[config.mk]
export PLATFORM = ihp-sg13g2
export DESIGN_NAME = accel_counter_flat
export DESIGN_NICKNAME = d
export VERILOG_FILES = /design/src/rtl/accel_counter_if.sv /design/src/rtl/accel_counter.sv /design/src/flat_wrapper.sv
export SDC_FILE = /design/constraint.sdc
export NUM_CORES = 1
export LEC_CHECK = 0
export BUFFER_PORTS_ARGS = -buffer_cell sg13g2_buf_2
export CAP_MARGIN = 30
export CORE_MARGIN = 20
export CORE_UTILIZATION = 48
export CTS_CLUSTER_DIAMETER = 30
export CTS_CLUSTER_SIZE = 6
export DETAILED_ROUTE_END_ITERATION = 10
export GPL_TIMING_DRIVEN = 0
export HOLD_SLACK_MARGIN = 0.02
export PLACE_DENSITY = 0.73
export SYNTH_ARGS = -nofsm -noshare
export SYNTH_HDL_FRONTEND = slang
export SYNTH_SLANG_ARGS = --single-unit
[constraint.sdc]
create_clock -name clk -period 2.55 [get_ports clk]
set_input_delay 0.1275 -clock clk [delete_from_list [all_inputs] [get_ports clk]]
set_output_delay 0.1275 -clock clk [all_outputs]
set_load 0.1 [all_outputs]
[src/rtl/accel_counter_if.sv]
// accel_counter_if: entry controls in, count value and status out.
// master drives en/up/load/din; slave returns dout/tick/lvl/at_limit.
interface accel_counter_if #(
    parameter int WIDTH     = 16,
    parameter int MAX_SHIFT = 1
);
    localparam int LW = (MAX_SHIFT > 0) ? $clog2(MAX_SHIFT + 1) : 1;

    logic             en;
    logic             up;
    logic             load;
    logic [WIDTH-1:0] din;
    logic [WIDTH-1:0] dout;
    logic             tick;
    logic [LW-1:0]    lvl;
    logic             at_limit;

    modport master (
        output en, up, load, din,
        input  dout, tick, lvl, at_limit
    );

    modport slave (
        input  en, up, load, din,
        output dout, tick, lvl, at_limit
    );
endinterface

[src/rtl/accel_counter.sv]
// accel_counter: accelerating up/down counter stepping on an internal tick.
// Saturates at 0/max; define ACCEL_WRAP_EN for modulo counting with wrap pulse.
module accel_counter #(
    parameter int WIDTH     = 16,
    parameter int DIV       = 12500000,
    parameter int THRESH    = 15,
    parameter int MAX_SHIFT = 1
) (
    input  logic clk,
    input  logic rst,
    accel_counter_if.slave io
);
    localparam int LW = (MAX_SHIFT > 0) ? $clog2(MAX_SHIFT + 1) : 1;
    localparam int TW = (DIV > 1) ? $clog2(DIV) : 1;
    localparam int RW = $clog2(THRESH + 1);

    typedef enum logic [1:0] {IDLE, COUNT, LIMIT} state_e;

    state_e           state_q, state_d;
    logic [TW-1:0]    tick_cnt_q;
    logic             tick_q;
    logic [WIDTH-1:0] dout_q, dout_d;
    logic [RW-1:0]    run_q, run_d;
    logic [LW-1:0]    lvl_q, lvl_d;
    logic             dir_q, dir_d;
    logic             at_limit_q, at_limit_d;

    logic             tick_wrap;
    logic             fresh;
    logic             moves;
    logic [WIDTH-1:0] step;
    logic [WIDTH:0]   sum;
    logic [WIDTH-1:0] nxt;

    assign tick_wrap = (tick_cnt_q == TW'(DIV - 1));

    // A direction change or a start from rest always restarts at step 1.
    assign fresh = (state_q == IDLE) || (io.up != dir_q);
    assign moves = io.tick && io.en && !io.load && (fresh || state_q == COUNT);
    assign step  = fresh ? WIDTH'(1) : (WIDTH'(1) << lvl_q);

    // Top bit is carry when adding, borrow when subtracting.
    assign sum = io.up ? ({1'b0, dout_q} + {1'b0, step})
                       : ({1'b0, dout_q} - {1'b0, step});

`ifdef ACCEL_WRAP_EN
    assign nxt = sum[WIDTH-1:0];
`else
    assign nxt = sum[WIDTH] ? {WIDTH{io.up}} : sum[WIDTH-1:0];
`endif

    always_comb begin
        state_d = state_q;
        dout_d  = dout_q;
        run_d   = run_q;
        lvl_d   = lvl_q;
        dir_d   = dir_q;
        if (io.load) begin
            dout_d  = io.din;
            run_d   = '0;
            lvl_d   = '0;
            state_d = IDLE;
        end else if (!io.en) begin
            run_d   = '0;
            lvl_d   = '0;
            state_d = IDLE;
        end else if (moves) begin
            dout_d  = nxt;
            state_d = COUNT;
            if (fresh) begin
                run_d = RW'(1);
                lvl_d = '0;
                dir_d = io.up;
            end else if (int'(run_q) + 1 >= THRESH) begin
                if (int'(lvl_q) < MAX_SHIFT) begin
                    lvl_d = lvl_q + LW'(1);
                    run_d = '0;
                end else begin
                    run_d = RW'(THRESH);
                end
            end else begin
                run_d = run_q + RW'(1);
            end
`ifndef ACCEL_WRAP_EN
            if (nxt == {WIDTH{io.up}}) state_d = LIMIT;
`endif
        end
    end

`ifdef ACCEL_WRAP_EN
    assign at_limit_d = moves && sum[WIDTH];
`else
    assign at_limit_d = (state_d == LIMIT);
`endif

    always_ff @(posedge clk or negedge rst) begin
        if (!rst) begin
            tick_cnt_q <= '0;
            tick_q     <= 1'b0;
            dout_q     <= '0;
            run_q      <= '0;
            lvl_q      <= '0;
            dir_q      <= 1'b1;
            state_q    <= IDLE;
            at_limit_q <= 1'b0;
        end else begin
            tick_cnt_q <= tick_wrap ? '0 : tick_cnt_q + TW'(1);
            tick_q     <= tick_wrap;
            dout_q     <= dout_d;
            run_q      <= run_d;
            lvl_q      <= lvl_d;
            dir_q      <= dir_d;
            state_q    <= state_d;
            at_limit_q <= at_limit_d;
        end
    end

    assign io.dout     = dout_q;
    assign io.tick     = tick_q;
    assign io.lvl      = lvl_q;
    assign io.at_limit = at_limit_q;
endmodule

[src/flat_wrapper.sv]
// flat-port wrapper written by rule: the top's interface ports become plain ports
module accel_counter_flat 
#(
    parameter int WIDTH     = 16,
    parameter int DIV       = 12500000,
    parameter int THRESH    = 15,
    parameter int MAX_SHIFT = 1
)
  (clk, rst, io_en, io_up, io_load, io_din, io_dout, io_tick, io_lvl, io_at_limit);
  accel_counter_if #(.WIDTH(WIDTH), .MAX_SHIFT(MAX_SHIFT)) io_i ();
  input  logic clk;
  input  logic rst;
  input wire logic [$bits(io_i.en)-1:0] io_en;
  input wire logic [$bits(io_i.up)-1:0] io_up;
  input wire logic [$bits(io_i.load)-1:0] io_load;
  input wire logic [$bits(io_i.din)-1:0] io_din;
  output wire logic [$bits(io_i.dout)-1:0] io_dout;
  output wire logic [$bits(io_i.tick)-1:0] io_tick;
  output wire logic [$bits(io_i.lvl)-1:0] io_lvl;
  output wire logic [$bits(io_i.at_limit)-1:0] io_at_limit;
  assign io_i.en = io_en;
  assign io_i.up = io_up;
  assign io_i.load = io_load;
  assign io_i.din = io_din;
  assign io_dout = io_i.dout;
  assign io_tick = io_i.tick;
  assign io_lvl = io_i.lvl;
  assign io_at_limit = io_i.at_limit;
  accel_counter #(.WIDTH(WIDTH), .DIV(DIV), .THRESH(THRESH), .MAX_SHIFT(MAX_SHIFT)) u_core (.clk(clk), .rst(rst), .io(io_i));
endmodule
[ihp-sg13g2_excerpts/config.mk]
# From ihp-sg13g2/config.mk (excerpt)
# A value set with ?= is a default, which the design's own settings replace.
export DONT_USE_CELLS += \
sg13g2_lgcp_1 \
sg13g2_sighold \
sg13g2_slgcp_1 \
sg13g2_dfrbp_2
export IO_PLACER_V ?= Metal2
export IO_PLACER_H ?= Metal3
export CORE_MARGIN ?= 17.5
export PLACE_DENSITY ?= 0.65
export MIN_ROUTING_LAYER    ?= Metal2
export MAX_ROUTING_LAYER    ?= Metal5
[ihp-sg13g2_excerpts/tech.lef]
# From ihp-sg13g2/lef/sg13g2_tech.lef (excerpt)
LAYER Metal1
  TYPE ROUTING ;
  DIRECTION HORIZONTAL ;
  PITCH 0.42 ;
  WIDTH 0.16 ;
END Metal1
LAYER Metal2
  TYPE ROUTING ;
  DIRECTION VERTICAL ;
  PITCH 0.48 ;
  WIDTH 0.20 ;
END Metal2
LAYER Metal3
  TYPE ROUTING ;
  DIRECTION HORIZONTAL ;
  PITCH 0.42 ;
  WIDTH 0.20 ;
END Metal3
LAYER Metal4
  TYPE ROUTING ;
  DIRECTION VERTICAL ;
  PITCH 0.48 ;
  WIDTH 0.20 ;
END Metal4
LAYER Metal5
  TYPE ROUTING ;
  DIRECTION HORIZONTAL ;
  PITCH 0.42 ;
  WIDTH 0.20 ;
END Metal5
# From ihp-sg13g2/lef/sg13g2_stdcell.lef (excerpt)
SITE CoreSite
  CLASS CORE ;
  SIZE 0.48 BY 3.78 ;
END CoreSite
[ihp-sg13g2_excerpts/setRC.tcl]
# From ihp-sg13g2/setRC.tcl (excerpt)
# kohm/um and pF/um, for estimates until the routed wires are extracted.
set_layer_rc -layer Metal2 -resistance 2.53519E-03 -capacitance 1.69121E-04
set_layer_rc -layer Metal3 -resistance 1.54329E-03 -capacitance 1.82832E-04
set_layer_rc -layer Metal4 -resistance 6.31424E-04 -capacitance 1.66454E-04
set_layer_rc -layer Metal5 -resistance 6.84051E-04 -capacitance 8.57431E-05
set_wire_rc -signal -resistance 2.07259E-03 -capacitance 1.73072E-04
set_wire_rc -clock -resistance 2.48603E-03 -capacitance 1.44812E-04
[ihp-sg13g2_excerpts/cells.lib]
/* An excerpt, not the whole library; the values are those that the flow read. Cells: for some kinds
   of gate, the type with the most total area after synthesis of run 1. Some cells of the worst
   setup path after layout of run 1 are included. Delay tables are given for some arcs of that path,
   cut to the rows and columns near its slews and loads. Where several tables fit an arc's edges,
   the slowest sets its delay; tables that set no delay on this path are left out. Everything else
   is left out. */
/* ihp-sg13g2/lib/sg13g2_stdcell_typ_1p20V_25C.lib */
library (sg13g2_stdcell_typ_1p20V_25C) {
  delay_model : table_lookup;
  capacitive_load_unit (1,pf);
  leakage_power_unit : "1pW";
  time_unit : "1ns";
  voltage_unit : "1V";
  input_threshold_pct_fall : 50;
  input_threshold_pct_rise : 50;
  nom_temperature : 25;
  nom_voltage : 1.2;
  output_threshold_pct_fall : 50;
  output_threshold_pct_rise : 50;
  slew_lower_threshold_pct_fall : 20;
  slew_lower_threshold_pct_rise : 20;
  slew_upper_threshold_pct_fall : 80;
  slew_upper_threshold_pct_rise : 80;
  operating_conditions (sg13g2_stdcell_typ_1p20V_25C) {
    process : 1;
    temperature : 25;
    voltage : 1.2;
  }
  lu_table_template (TIMING_DELAY_7x7ds1) {
    variable_1 : input_net_transition;
    variable_2 : total_output_net_capacitance;
  }
  cell (sg13g2_a21oi_1) {
    area : 9.072;
    cell_leakage_power : 114.477;
    pin (Y) {
      direction : "output";
      function : "!((A1*A2)+B1)";
    }
    pin (A1) {
      direction : "input";
      capacitance : 0.00301392;
    }
    pin (A2) {
      direction : "input";
      capacitance : 0.00304949;
    }
    pin (B1) {
      direction : "input";
      capacitance : 0.00287829;
    }
  }
  cell (sg13g2_a22oi_1) {
    area : 10.8486;
    pin (Y) {
      direction : "output";
      function : "!((A1*A2)+(B1*B2))";
      timing () {
        related_pin : "A2";
        timing_sense : negative_unate;
        timing_type : combinational;
        when : "(A1 * B1)";
        cell_fall (TIMING_DELAY_7x7ds1) {
          index_1 ("0.174, 0.3294");
          index_2 ("0.001, 0.0234");
          values ( \
            "0.0991092, 0.213344", \
            "0.128457, 0.267354" \
          );
        }
      }
    }
    pin (A1) {
      direction : "input";
      capacitance : 0.00310361;
    }
    pin (A2) {
      direction : "input";
      capacitance : 0.00309569;
    }
    pin (B1) {
      direction : "input";
      capacitance : 0.00303787;
    }
    pin (B2) {
      direction : "input";
      capacitance : 0.00301539;
    }
  }
  cell (sg13g2_buf_4) {
    area : 14.5152;
    pin (X) {
      direction : "output";
      function : "A";
      timing () {
        related_pin : "A";
        timing_sense : positive_unate;
        timing_type : combinational;
        cell_rise (TIMING_DELAY_7x7ds1) {
          index_1 ("0.0186, 0.0966, 0.174");
          index_2 ("0.001, 0.0936, 0.156");
          values ( \
            "0.0708627, 0.146472, 0.190494", \
            "0.112562, 0.189354, 0.233147", \
            "0.142069, 0.221334, 0.264958" \
          );
        }
      }
    }
    pin (A) {
      direction : "input";
      capacitance : 0.00370215;
    }
  }
  cell (sg13g2_dfrbpq_1) {
    area : 48.9888;
    cell_leakage_power : 510.516;
    pin (Q) {
      direction : "output";
      function : "IQ";
    }
    pin (CLK) {
      direction : "input";
      capacitance : 0.00276968;
    }
    pin (D) {
      direction : "input";
      capacitance : 0.00141962;
    }
    pin (RESET_B) {
      direction : "input";
      capacitance : 0.00508666;
    }
    ff (IQ,IQN) {
      clear : "RESET_B'";
      clocked_on : "CLK";
      next_state : "D";
    }
  }
  cell (sg13g2_nand2_1) {
    area : 7.2576;
    cell_leakage_power : 81.2456;
    pin (Y) {
      direction : "output";
      function : "!(A*B)";
    }
    pin (A) {
      direction : "input";
      capacitance : 0.00288593;
    }
    pin (B) {
      direction : "input";
      capacitance : 0.00297812;
    }
  }
  cell (sg13g2_nand4_1) {
    area : 10.8864;
    pin (Y) {
      direction : "output";
      function : "!(A*B*C*D)";
      timing () {
        related_pin : "B";
        timing_sense : negative_unate;
        timing_type : combinational;
        cell_fall (TIMING_DELAY_7x7ds1) {
          index_1 ("0.0186, 0.0966, 0.174");
          index_2 ("0.001, 0.0234");
          values ( \
            "0.0712232, 0.249198", \
            "0.0971045, 0.281225", \
            "0.115536, 0.311595" \
          );
        }
      }
    }
    pin (A) {
      direction : "input";
      capacitance : 0.00287103;
    }
    pin (B) {
      direction : "input";
      capacitance : 0.00301034;
    }
    pin (C) {
      direction : "input";
      capacitance : 0.00302907;
    }
    pin (D) {
      direction : "input";
      capacitance : 0.00299934;
    }
  }
  cell (sg13g2_nor4_1) {
    area : 10.8864;
    pin (Y) {
      direction : "output";
      function : "!(A+B+C+D)";
      timing () {
        related_pin : "A";
        timing_sense : negative_unate;
        timing_type : combinational;
        cell_rise (TIMING_DELAY_7x7ds1) {
          index_1 ("0.0966, 0.174");
          index_2 ("0.001, 0.0234");
          values ( \
            "0.141161, 0.408673", \
            "0.158012, 0.427982" \
          );
        }
      }
    }
    pin (A) {
      direction : "input";
      capacitance : 0.00298675;
    }
    pin (B) {
      direction : "input";
      capacitance : 0.003003;
    }
    pin (C) {
      direction : "input";
      capacitance : 0.00297233;
    }
    pin (D) {
      direction : "input";
      capacitance : 0.00283259;
    }
  }
  cell (sg13g2_o21ai_1) {
    area : 9.072;
    cell_leakage_power : 126.64;
    pin (Y) {
      direction : "output";
      function : "!((A1+A2)*B1)";
    }
    pin (A1) {
      direction : "input";
      capacitance : 0.00337155;
    }
    pin (A2) {
      direction : "input";
      capacitance : 0.0033406;
    }
    pin (B1) {
      direction : "input";
      capacitance : 0.00320963;
    }
  }
  cell (sg13g2_xnor2_1) {
    area : 14.5152;
    cell_leakage_power : 194.767;
    pin (Y) {
      direction : "output";
      function : "!(A^B)";
    }
    pin (A) {
      direction : "input";
      capacitance : 0.00562179;
    }
    pin (B) {
      direction : "input";
      capacitance : 0.00508831;
    }
  }
}
# Cells and area after synthesis of run 1, for the excerpt's cell types
[synth_cells_by_type]
columns = ["cell", "n", "total_area_um2"]
rows = [
  ["dfrbpq_1", 50, 2449.4],
  ["xnor2_1", 24, 348.4],
  ["o21ai_1", 37, 335.7],
  ["a21oi_1", 33, 299.4],
  ["nand2_1", 39, 283.0],
  ["a22oi_1", 19, 206.1],
  ["nand4_1", 16, 174.2],
  ["buf_4", 10, 145.2],
  ["nor4_1", 10, 108.9],
  ["types not in the excerpt (28)", 218, 2179.1],
  ["all cells", 456, 6529.3],
]

# Cell delays on the worst setup path of the routed design of run 1
# With extracted wires. A load is pins plus wire; the timer also models wire resistance, so a delay can differ from the table's value at that load.
[layout_launch]
path_kind = "register to register"
launch_clk_at_ns = 0.2335
[layout_arcs]
columns = ["cell", "pins", "edges", "wire_delay_in_ns", "in_slew_ns", "fanout", "output_load_pF", "arc_delay_ns", "t_out_ns"]
rows = [
  ["dfrbpq_1", "CLK to Q", "rise to rise", 0.0000, 0.0519, 2, 0.0076, 0.1915, 0.4250],
  ["buf_4", "A to X", "rise to rise", 0.0000, 0.0409, 3, 0.0126, 0.0923, 0.5173],
  ["buf_1", "A to X", "rise to rise", 0.0001, 0.0305, 8, 0.0346, 0.1514, 0.6688],
  ["nor2b_1", "B_N to Y", "rise to rise", 0.0005, 0.1463, 2, 0.0080, 0.1606, 0.8299],
  ["a21oi_1", "A2 to Y", "rise to fall", 0.0000, 0.0880, 2, 0.0148, 0.1324, 0.9623],
  ["a221oi_1", "C1 to Y", "fall to rise", 0.0002, 0.1056, 1, 0.0054, 0.1253, 1.0878],
  ["buf_4", "A to X", "rise to rise", 0.0000, 0.1341, 7, 0.0533, 0.1704, 1.2582],
  ["buf_8", "A to X", "rise to rise", 0.0005, 0.0706, 3, 0.0165, 0.0872, 1.3459],
  ["buf_1", "A to X", "rise to rise", 0.0002, 0.0240, 8, 0.0438, 0.1743, 1.5203],
  ["a22oi_1", "A2 to Y", "rise to fall", 0.0004, 0.1834, 1, 0.0061, 0.1270, 1.6477],
  ["xnor2_1", "B to Y", "fall to fall", 0.0000, 0.0840, 3, 0.0173, 0.1665, 1.8143],
  ["nor4_1", "A to Y", "fall to rise", 0.0003, 0.1269, 1, 0.0048, 0.1930, 2.0075],
  ["nand4_1", "B to Y", "rise to fall", 0.0000, 0.1445, 1, 0.0045, 0.1381, 2.1457],
  ["a22oi_1", "A2 to Y", "fall to rise", 0.0000, 0.1058, 3, 0.0166, 0.1878, 2.3334],
  ["or2_1", "A to X", "rise to rise", 0.0004, 0.1724, 1, 0.0030, 0.1230, 2.4568],
]
[layout_path_end]
arrival_ns = 2.4568
t_required_ns = 2.6693
path_slack_ns = 0.2125

==> out/results.tsv, run 1 <==
stage	metric	value	unit
sta	finalWorstPathRequiredPeriod	2.34	ns
floorplan	floorplan.tapcells	0	
global_route	pin_count_of_the_biggest_net_entering_global_routing	9	
clock_tree	cts.repair_timing.setup_buffer_count	0	
worst_setup_path	critical_path.n_buffers_inverters	5	
synth	synthesis.area	6530	um^2
global_route	globalRoute.totalOverflow	0	
floorplan	initial_core_util	49.6	%
sta	timing.final.crit_share	91.7	%
global_route	track_usage	7.84	%
clock_tree	clock_latency	0.23	ns
clock_tree	total_clock_buffers_created_by_cts	9	
synth	syn-num-nets	477	
sta	slew_viol_final	0	
drt	vias	3551	
synth	syn_avg_cell_area	14.3	um^2
place	dpl_worst_slack	0.269	ns
floorplan	floorplan.die_area	24500	um^2
sta	rsz0062_at_grt	no	
drt	detail_route.first_pass.iterations	4	
status	outcome	finished, final reports clean	
synth	synth.top_cells.by_area	sg13g2_dfrbpq_1 38%, sg13g2_xnor2_1 5.3%, sg13g2_o21ai_1 5.1%	
cells_and_area	final.fill_count	760	
clock_tree	ctsRootBufferMaster	sg13g2_buf_4	
worst_setup_path	cp_data_arrival_time	2.46	ns
worst_setup_path	critical_path.endpoint_type	flop	
power_and_ir_drop	p_per_area	238	nW/um^2
worst_setup_path	cp_num_cells	14	
worst_setup_path	critical_path.startpoint_type	flop	
clock_tree	cts_tree	done	
clock_tree	post_cts_hold_buffer_count	0	
worst_setup_path	regToRegEndpoint	u_core.io.at_limit	
global_route	grt_pass1_vias	3534	
clock_tree	cts.sinks	50	
power_and_ir_drop	leakage_dissipation	402	nW
sta	final-hold-violation-count	0	
clock_tree	cts_h_tree_lvls	3	
place	dp_hpwl	11.1	mm
global_route	antenna_found_initial	0	
power_and_ir_drop	worst_ir_drop_vdd	5850	uV
sta	layout_setup_ws	0.213	ns
place	gp_routability_congestion	0.522	
synth	synth-compound-area-share	16.4	%
cells_and_area	num_antenna_cells	0	
synth	simple_logic_cell_fraction_of_the_synthesized_area	27.3	%
drt	initialDrtViolationCount	211	
drt	detail_route.wirelength	13.9	mm
worst_setup_path	worstReg2RegStart	u_core.io.lvl	
cells_and_area	final_cell_mix	50 x sg13g2_dfrbpq_1, 49 x sg13g2_buf_1, 47 x sg13g2_buf_2	
floorplan	die_w	157	um
cells_and_area	final_net_count	556	
synth	synth_mux_area_share	1.67	%
sta	worstMarginPinSlew	0.471	ns
drt	drc	0	
drt	drt-wirelength-per-cell	25.7	um
worst_hold_path	hold-path-cell-count	3	
synth	post_synth_num_cell_types	37	
drt	wl_metal4	899	um
drt	wl_metal2	6.78	mm
worst_setup_path	worst_r2r_path_depth	14	
drt	drt.antenna.violating_nets	0	
sta	slew-limit-headroom	81.2	%
synth	synth.largest_area_cell	sg13g2_dfrbpq_1	
synth	syn_inst	456	
cells_and_area	flow.area_growth_from_synthesis	11.1	%
worst_hold_path	hold_path.class	input port to flop	
sta	setup_tns_final	0	ns
synth	synth_seq_area_share	37.5	%
worst_setup_path	path_max_fanout	8	
floorplan	die_h	157	um
sta	drv_fanout	0	
synth	post_synth_xor_area_fraction	8.23	%
worst_setup_path	required	2.67	ns
cells_and_area	mostFrequentLayoutCell	sg13g2_dfrbpq_1	
clock_tree	cts.clk_slew.worst_paths	0.05	ns
synth	post-synth-top-area-fraction	37.5	%
worst_hold_path	timing.hold.worst_endpoint	u_core.io.dout[11]	
floorplan	floorplan.io_pins	40	
cells_and_area	layout-drive-gt1-share	14.7	%
clock_tree	cts-resized-gates	0	
worst_setup_path	crit_path_max_incr_delay	0.19	ns
synth	ys_dominant_reg_cell	sg13g2_dfrbpq_1	
floorplan	floorplan.rows	30	
worst_setup_path	ordered_list_of_cells_on_the_worst_path	buf_4, buf_1, nor2b_1, a21oi_1, a221oi_1, buf_4, buf_8, buf_1, a22oi_1, xnor2_1, nor4_1, nand4_1, a22oi_1, or2_1	
sta	achievable-frequency	428	MHz
sta	finClkSkew	0.00681	ns
drt	metal3RoutedLength	6.15	mm
worst_setup_path	timing.critical_path.max_delay_family	buffers and inverters	
synth	synth-seq-cells	50	
synth	synth-warning-count	1	
worst_setup_path	slowest_stage	sg13g2_dfrbpq_1	
worst_setup_path	reg2reg_setup_slack	0.21	ns
floorplan	floorplan.core_area	13200	um^2
worst_hold_path	worst_hold_path_startpoint	io_din[11]	
clock_tree	clockBufferDepth	2	
sta	timing.final.setup_violations	0	
drt	vias_per_cell	6.59	
worst_setup_path	timing.setup.critical_path_class	flop to flop	
place	port_buffers	38	
synth	synth_comb_area_leader	simple AND/OR/NAND/NOR gates	
flow_run	max_cap_violations	0	
global_route	grt_first_pass_wirelength	22.1	mm
[layout make-up]
cell class,instances,area [um^2],share of cell area (%)
sequential,50,2450,33.8
inverter,23,127,1.75
multi-input combinational,342,3500,48.2
clock inverter,6,32.7,0.450
buffer,41,457,6.30
timing repair buffer,68,562,7.75
clock buffer,9,131,1.80
[cell families (layout without fill, tap and decap cells)]
group | count (synthesis) | after routing
buf+inv | 64 | 147
compound gates | 106 | 106
simple gates | 193 | 193
flops | 50 | 50
mux | 6 | 6
xor+xnor | 37 | 37
[registers in the layout, summed over array words and instances, names as in the netlist]
register	count
u_core.run_q	4
u_core.io.at_limit	1
u_core.io.lvl	1
u_core.dir_q	1
u_core.state_q	2
u_core.tick_cnt_q	24
u_core.io.dout	16
u_core.io.tick	1
[through the flow]
stage          area [um^2]  hold slack (ns)  power, mW  util (%)  std cells
3_3_place_gp          6870            0.268       1.41      52.2        494
3_5_place_dp          7090            0.277       1.43      53.8        524
4_1_cts               7260           0.0407       1.74      55.1        539
2_1_floorplan         6530            0.225       1.33         -        456
6_report              7260           0.0553       1.73      55.1        539
5_1_grt               7260           0.0248       1.79      55.1        539
[how the worst max path moves through the flow]
stage                      startpoint  slack [ns]                  to
floorplan           u_core.io.dout[0]        0.51  u_core.io.at_limit
detailed placement      u_core.io.lvl        0.27  u_core.io.at_limit
global route            u_core.io.lvl        0.03  u_core.io.at_limit
global placement    u_core.io.dout[7]        0.63  u_core.io.at_limit
CTS                     u_core.io.lvl        0.23  u_core.io.at_limit
finish                  u_core.io.lvl        0.21  u_core.io.at_limit
[metal layers]
metal   GRT usage [%]  part of all wire [%]  up-vias
Metal1              -                     -     1783
Metal4         0.0378                   6.5        2
Metal2           19.9                    49     1607
Metal5              0                  0.17        -
Metal3           12.3                    44      159
[power by group]
part	switching (mW)	internal, mW	total, mW
Sequential	0.0107	1.07	1.08
Combinational	0.221	0.110	0.332
Clock	0.177	0.137	0.314
[worst reg2reg max path: cells and delay by family, from the launching register on]
| family | cells | stage delay [ns] |
|---|---|---|
| buffers and inverters | 5 | 0.67 |
| xor gates and xnor gates | 1 | 0.17 |
| DFF | 1 | 0.19 |
| and+or+nand+nor | 4 | 0.61 |
| AOI/OAI and AO/OA | 4 | 0.58 |
[Yosys cell counts, types with 2 or more instances]
master	count
sg13g2_or4_1	3
sg13g2_buf_1	19
sg13g2_mux2_1	6
sg13g2_nand2b_1	10
sg13g2_nor2_1	37
sg13g2_nor3_1	15
sg13g2_xor2_1	13
sg13g2_xnor2_1	24
sg13g2_a221oi_1	5
sg13g2_nor4_2	4
sg13g2_a21o_1	10
sg13g2_nand4_1	16
sg13g2_or2_1	4
sg13g2_nand2_1	39
sg13g2_buf_8	2
sg13g2_or3_1	3
sg13g2_nand3b_1	2
sg13g2_a22oi_1	19
sg13g2_nand3_1	22
sg13g2_o21ai_1	37
sg13g2_dfrbpq_1	50
sg13g2_and4_1	2
sg13g2_buf_2	9
sg13g2_inv_1	22
sg13g2_and3_1	3
sg13g2_nor4_1	10
sg13g2_nor2b_1	6
sg13g2_buf_4	10
sg13g2_and2_1	14
sg13g2_a21oi_1	33
No activity file was read; power rests on OpenSTA's default activity.
==> run 2, diff against run 1 <==
--- a/config.mk
+++ b/config.mk
@@ -15,6 +15,7 @@
 export GPL_TIMING_DRIVEN = 0
 export HOLD_SLACK_MARGIN = 0.02
 export PLACE_DENSITY = 0.73
+export RECOVER_POWER = 100
 export SYNTH_ARGS = -nofsm -noshare
 export SYNTH_HDL_FRONTEND = slang
 export SYNTH_SLANG_ARGS = --single-unit
==> out/results.tsv, run 2 (same netlist as run 1, synthesis figures left out) <==
stage	metric	value	unit	change
drt	vias_per_cell	6.56		-0.48%
worst_setup_path	slowest_stage	sg13g2_a221oi_1		
clock_tree	post_cts_hold_buffer_count	0		unchanged
floorplan	floorplan.core_area	13200	um^2	unchanged
clock_tree	cts.repair_timing.setup_buffer_count	0		unchanged
floorplan	floorplan.tapcells	0		unchanged
drt	detail_route.first_pass.iterations	5		+1
worst_setup_path	path_max_fanout	8		unchanged
worst_setup_path	critical_path.endpoint_type	flop		
sta	rsz0062_at_grt	no		
drt	drt-wirelength-per-cell	25.6	um	-0.32%
cells_and_area	final_design_area_no_fill	7190	um^2	-0.95%
drt	detail_route.wirelength	13.8	mm	-0.32%
worst_setup_path	required	2.67	ns	about the same
clock_tree	total_clock_buffers_created_by_cts	9		unchanged
flow_run	max_cap_violations	0		unchanged
cells_and_area	flow.area_growth_from_synthesis	10.1	%	
worst_setup_path	ordered_list_of_cells_on_the_worst_path	buf_4, buf_1, nor2b_1, a21oi_1, a221oi_1, buf_4, buf_8, buf_1, a21oi_1, a221oi_1, nand2_1, or4_1, a22oi_1, or2_1		
global_route	grt_use_metal4	0.0378	%	unchanged
clock_tree	clockBufferDepth	2		unchanged
cells_and_area	area.sequential	2450	um^2	unchanged
worst_setup_path	timing.critical_path.max_delay_family	compound AO/OA/AOI/OAI gates		
power_and_ir_drop	worst_ir_drop_vdd	5860	uV	+0.24%
drt	drc	0		unchanged
place	detailed_place.area	7090	um^2	unchanged
sta	slew-limit-headroom	81.4	%	+0.17 points
status	outcome	finished, final reports clean		
floorplan	initial_core_util	49.6	%	unchanged
cells_and_area	final.fill_count	768		+1.1%
floorplan	floorplan.rows	30		unchanged
floorplan	floorplan.die_area	24500	um^2	unchanged
global_route	groute.layer.metal3.usage	12.3	%	unchanged
cells_and_area	multiInputGateArea	3480	um^2	-0.42%
clock_tree	cts_h_tree_lvls	3		unchanged
cells_and_area	mostFrequentLayoutCell	sg13g2_buf_1		
global_route	antenna_found_initial	0		unchanged
sta	timing.final.setup_violations	0		unchanged
clock_tree	clock_latency	0.24	ns	about the same
power_and_ir_drop	leakage_dissipation	404	nW	+0.46%
sta	setup_tns_final	0	ns	unchanged
sta	slew_viol_final	0		unchanged
worst_setup_path	critical_path.startpoint_type	flop		
worst_setup_path	crit_path_max_incr_delay	0.27	ns	+0.08 ns
global_route	track_usage	7.84	%	unchanged
floorplan	die_w	157	um	unchanged
worst_hold_path	hold_path.class	input port to flop		
sta	finClkSkew	0.00692	ns	+0.000106 ns
place	gp_routability_congestion	0.522		unchanged
power_and_ir_drop	p_per_area	240	nW/um^2	+0.60%
clock_tree	cts.sinks	50		unchanged
cells_and_area	final_net_count	556		unchanged
sta	finalWorstPathRequiredPeriod	2.34	ns	+0.00490 ns
cells_and_area	largest_register_ff_count	24		unchanged
global_route	pin_count_of_the_biggest_net_entering_global_routing	9		unchanged
place	port_buffers	38		unchanged
cells_and_area	layout-drive-gt1-share	9.65	%	-5.0 points
floorplan	die_h	157	um	unchanged
sta	final-hold-violation-count	0		unchanged
cells_and_area	num_antenna_cells	0		unchanged
worst_setup_path	timing.setup.critical_path_class	flop to flop		
sta	drv_fanout	0		unchanged
clock_tree	cts_tree	done		
sta	worstMarginPinSlew	0.467	ns	-0.00429 ns
drt	drt.antenna.violating_nets	0		unchanged
global_route	grt_busiest_layer	Metal2		
clock_tree	cts-resized-gates	0		unchanged
global_route	grt_first_pass_wirelength	22.1	mm	unchanged
sta	timing.final.crit_share	91.9	%	+0.19 points
global_route	globalRoute.totalOverflow	0		unchanged
cells_and_area	final_cell_mix	73 x sg13g2_buf_1, 50 x sg13g2_dfrbpq_1, 39 x sg13g2_nand2_1		
drt	vias	3534		-0.48%
cells_and_area	largest-register	u_core.tick_cnt_q		
worst_setup_path	critical_path.n_buffers_inverters	5		unchanged
worst_setup_path	cp_data_arrival_time	2.47	ns	about the same
global_route	grt_pass1_vias	3534		unchanged
clock_tree	ctsRootBufferMaster	sg13g2_buf_4		
global_route	groute.layer.metal2.usage	19.9	%	unchanged
sta	achievable-frequency	427	MHz	-0.21%
drt	initialDrtViolationCount	204		-3.3%
floorplan	floorplan.io_pins	40		unchanged
clock_tree	cts.clk_slew.worst_paths	0.05	ns	about the same
place	dp_hpwl	11.1	mm	unchanged
==> run 2: cell count changes in the layout (fill, tap and decap cells not counted), sizes merged <==
cell         before  now
dlygate4sd2       0    1
buf             118  117
==> run 2: per-stage QoR <==
step	utilization [%]	hold slack [ns]	power (mW)	setup slack (ns)	instances
global placement	52.2	0.268	1.41	0.629	494
floorplan	-	0.225	1.33	0.509	456
global route	54.6	0.0248	1.78	0.0339	539
finish	54.6	0.0516	1.72	0.208	539
CTS	55.1	0.0407	1.74	0.232	539
detailed placement	53.8	0.277	1.43	0.269	524
==> run 2: routing by layer <==
| metal | part of all wire, % | routed length, um |
|---|---|---|
| Metal3 | 45 | 6160 |
| Metal2 | 50 | 6920 |
| Metal4 | 5.3 | 734 |
| Metal5 | 0 | 0 |
==> run 2: where the power goes <==
part	internal [mW]	switching [mW]
Sequential	1.07	0.0103
Combinational	0.104	0.221
Clock	0.137	0.177
Total	1.31	0.409
==> run 2: final timing paths <==
path / from / end / slack (ns) / depth (start not counted)
worst max-delay path: u_core.io.lvl / u_core.io.at_limit / 0.21 / 14
worst min-delay path: io_din[11] / u_core.io.dout[11] / 0.05 / 3
worst max register to register: u_core.io.lvl / u_core.io.at_limit / 0.21 / 14
worst min register to register: u_core.tick_cnt_q[0] / u_core.tick_cnt_q[0] / 0.29 / 1
max in group asynchronous: rst / u_core.io.dout[10] / 1.96 / 3
min in group asynchronous: rst / u_core.state_q[1] / 0.26 / 2
==> run 2: cell type report <==
class / instances / share of cell area, %
plain buffers: 41 / 6.11
clock buffers: 9 / 1.82
clock inverters: 6 / 0.454
inverters: 23 / 1.77
multi-input cells: 342 / 48.4
flip-flops and latches: 50 / 34.1
repair buffers: 68 / 7.32
==> run 2: worst min-delay path, stage by stage <==
cell,delay (ns)
sg13g2_buf_2,0.06
sg13g2_nand2_1,0.03
sg13g2_o21ai_1,0.04
==> run 3, diff against run 2 <==
--- a/config.mk
+++ b/config.mk
@@ -8,13 +8,13 @@
 export BUFFER_PORTS_ARGS = -buffer_cell sg13g2_buf_2
 export CAP_MARGIN = 30
 export CORE_MARGIN = 20
-export CORE_UTILIZATION = 48
+export CORE_UTILIZATION = 60
 export CTS_CLUSTER_DIAMETER = 30
 export CTS_CLUSTER_SIZE = 6
 export DETAILED_ROUTE_END_ITERATION = 10
 export GPL_TIMING_DRIVEN = 0
 export HOLD_SLACK_MARGIN = 0.02
-export PLACE_DENSITY = 0.73
+export PLACE_DENSITY = 0.87
 export RECOVER_POWER = 100
 export SYNTH_ARGS = -nofsm -noshare
 export SYNTH_HDL_FRONTEND = slang
==> out/results.tsv, run 3 (same netlist as run 1, synthesis figures left out) <==
stage	metric	value	unit	change
clock_tree	cts.clk_slew.worst_paths	0.05	ns	about the same
drt	detail_route.first_pass.iterations	4		-1
power_and_ir_drop	p_per_area	238	nW/um^2	-0.43%
global_route	pin_count_of_the_biggest_net_entering_global_routing	9		unchanged
drt	detail_route.wirelength	13.3	mm	-3.6%
place	detailed_place.area	7090	um^2	unchanged
clock_tree	cts_h_tree_lvls	3		unchanged
clock_tree	clockBufferDepth	2		unchanged
cells_and_area	final.fill_count	511		-33%
drt	drt-wirelength-per-cell	24.7	um	-3.6%
worst_setup_path	required	2.67	ns	about the same
power_and_ir_drop	leakage_dissipation	224	nW	-45%
global_route	grt_pass1_vias	3541		+0.20%
cells_and_area	flow.area_growth_from_synthesis	10.1	%	about the same
sta	layout_setup_ws	0.204	ns	-0.00383 ns
floorplan	floorplan.rows	26		-13%
flow_run	max_cap_violations	0		unchanged
worst_setup_path	timing.setup.critical_path_class	flop to flop		
cells_and_area	stdcell_count	539		unchanged
drt	vias	3618		+2.4%
place	gp_routability_congestion	0.531		+1.6%
floorplan	die_w	144	um	-7.9%
status	outcome	finished, final reports clean		
clock_tree	post_cts_hold_buffer_count	0		unchanged
global_route	globalRoute.totalOverflow	0		unchanged
cells_and_area	mostFrequentLayoutCell	sg13g2_buf_1		
clock_tree	total_clock_buffers_created_by_cts	9		unchanged
sta	setup_tns_final	0	ns	unchanged
cells_and_area	final_design_area_no_fill	7190	um^2	about the same
sta	finClkSkew	0.00580	ns	-0.00112 ns
place	number_of_cells_in_the_design_after_placement	524		unchanged
clock_tree	cts.repair_timing.setup_buffer_count	0		unchanged
sta	slew_viol_final	0		unchanged
sta	worstMarginPinSlew	0.504	ns	+0.0368 ns
cells_and_area	final_net_count	556		unchanged
cells_and_area	largest_register_ff_count	24		unchanged
global_route	grt_busiest_layer	Metal2		
place	port_buffers	38		unchanged
floorplan	initial_core_util	63.8	%	+14 points
sta	timing.final.crit_share	92.0	%	+0.15 points
sta	final-hold-violation-count	0		unchanged
worst_setup_path	crit_path_max_incr_delay	0.22	ns	-0.05 ns
sta	achievable-frequency	426	MHz	-0.16%
floorplan	floorplan.io_pins	40		unchanged
worst_setup_path	reg2reg_setup_slack	0.20	ns	about the same
place	dp_hpwl	10.8	mm	-2.7%
clock_tree	cts.sinks	50		unchanged
sta	finalWorstPathRequiredPeriod	2.35	ns	+0.00383 ns
worst_setup_path	ordered_list_of_cells_on_the_worst_path	buf_1, buf_1, nor2b_1, a21oi_1, a221oi_1, buf_4, buf_8, buf_2, a22oi_1, xnor2_1, nor4_1, nand4_1, a22oi_1, or2_1		
floorplan	floorplan.die_area	20800	um^2	-15%
drt	vias_per_cell	6.71		+2.4%
worst_setup_path	timing.critical_path.max_delay_family	buffers and inverters		
global_route	groute.layer.metal3.usage	14.3	%	+2.0 points
sta	timing.final.setup_violations	0		unchanged
worst_setup_path	cp_data_arrival_time	2.46	ns	about the same
worst_setup_path	critical_path.endpoint_type	flop		
cells_and_area	layout-drive-gt1-share	9.83	%	+0.19 points
clock_tree	ctsRootBufferMaster	sg13g2_buf_4		
global_route	grt_use_metal4	0.110	%	+0.072 points
power_and_ir_drop	worst_ir_drop_vdd	2180	uV	-63%
worst_setup_path	path_max_fanout	8		unchanged
sta	drv_fanout	0		unchanged
drt	drc	0		unchanged
drt	drt.antenna.violating_nets	0		unchanged
cells_and_area	num_antenna_cells	0		unchanged
worst_hold_path	hold_path.class	input port to flop		
floorplan	die_h	144	um	-7.9%
sta	slew-limit-headroom	79.9	%	-1.5 points
cells_and_area	largest-register	u_core.tick_cnt_q		
floorplan	floorplan.core_area	10200	um^2	-22%
global_route	grt_first_pass_wirelength	21.6	mm	-2.4%
worst_setup_path	critical_path.startpoint_type	flop		
clock_tree	clock_latency	0.23	ns	about the same
global_route	groute.layer.metal2.usage	21.7	%	+1.7 points
place	dpl_worst_slack	0.197	ns	-0.0713 ns
global_route	antenna_found_initial	0		unchanged
worst_setup_path	slowest_stage	sg13g2_nor4_1		
clock_tree	cts-resized-gates	0		unchanged
drt	initialDrtViolationCount	341		+67%
cells_and_area	final_cell_mix	72 x sg13g2_buf_1, 50 x sg13g2_dfrbpq_1, 39 x sg13g2_nand2_1		
sta	rsz0062_at_grt	no		
global_route	track_usage	8.79	%	+0.95 points
worst_setup_path	critical_path.n_buffers_inverters	5		unchanged
floorplan	floorplan.tapcells	0		unchanged
clock_tree	cts_tree	done		
## run 3: path summary, 6_finish.rpt
| kind | startpoint | end | depth (start not counted) |
|---|---|---|---|
| setup / recovery | u_core.io.lvl | u_core.io.at_limit | 14 |
| hold / removal | io_din[10] | u_core.io.dout[10] | 3 |
| setup reg to reg | u_core.io.lvl | u_core.io.at_limit | 14 |
| hold reg to reg | u_core.tick_cnt_q[4] | u_core.tick_cnt_q[4] | 1 |
| max in group asynchronous | rst | u_core.io.dout[11] | 4 |
| min in group asynchronous | rst | u_core.state_q[1] | 2 |
## run 3: final cells by class
cell class / instances / area, um^2 / area share (%)
Buffer: 41 / 439 / 6.11
Clock buffer: 9 / 131 / 1.82
Clock inverter: 6 / 32.7 / 0.454
Inverter: 23 / 127 / 1.77
Multi-Input combinational cell: 342 / 3480 / 48.4
Sequential cell: 50 / 2450 / 34.1
Timing Repair Buffer: 68 / 528 / 7.34
## run 3: worst reg2reg max path: stages (launching register included)
cell	delay, ns
sg13g2_dfrbpq_1	0.19
sg13g2_buf_1	0.11
sg13g2_buf_1	0.17
sg13g2_nor2b_1	0.17
sg13g2_a21oi_1	0.14
sg13g2_a221oi_1	0.13
sg13g2_buf_4	0.17
sg13g2_buf_8	0.09
sg13g2_buf_2	0.13
sg13g2_a22oi_1	0.11
sg13g2_xnor2_1	0.16
sg13g2_nor4_1	0.22
sg13g2_nand4_1	0.15
sg13g2_a22oi_1	0.19
sg13g2_or2_1	0.12
## run 3: routing by layer
metal | wire (um) | vias to the layer above
Metal2 | 6290 | 1656
Metal3 | 6110 | 167
Metal5 | 33 | -
Metal4 | 887 | 3
Metal1 | - | 1792
## run 3: power by group
part	total (mW)	internal (mW)	switching [mW]
logic	0.325	0.105	0.220
registers	1.08	1.07	0.0106
clock network	0.307	0.137	0.170
## run 3: stage by stage
stage	hold slack, ns	utilization (%)	total power [mW]
3_3_place_gp	0.266	67.2	1.41
5_1_grt	0.0324	70.2	1.77
2_1_floorplan	0.225	-	1.33
3_5_place_dp	0.275	69.3	1.42
4_1_cts	0.0397	70.9	1.72
6_report	0.0516	70.2	1.71
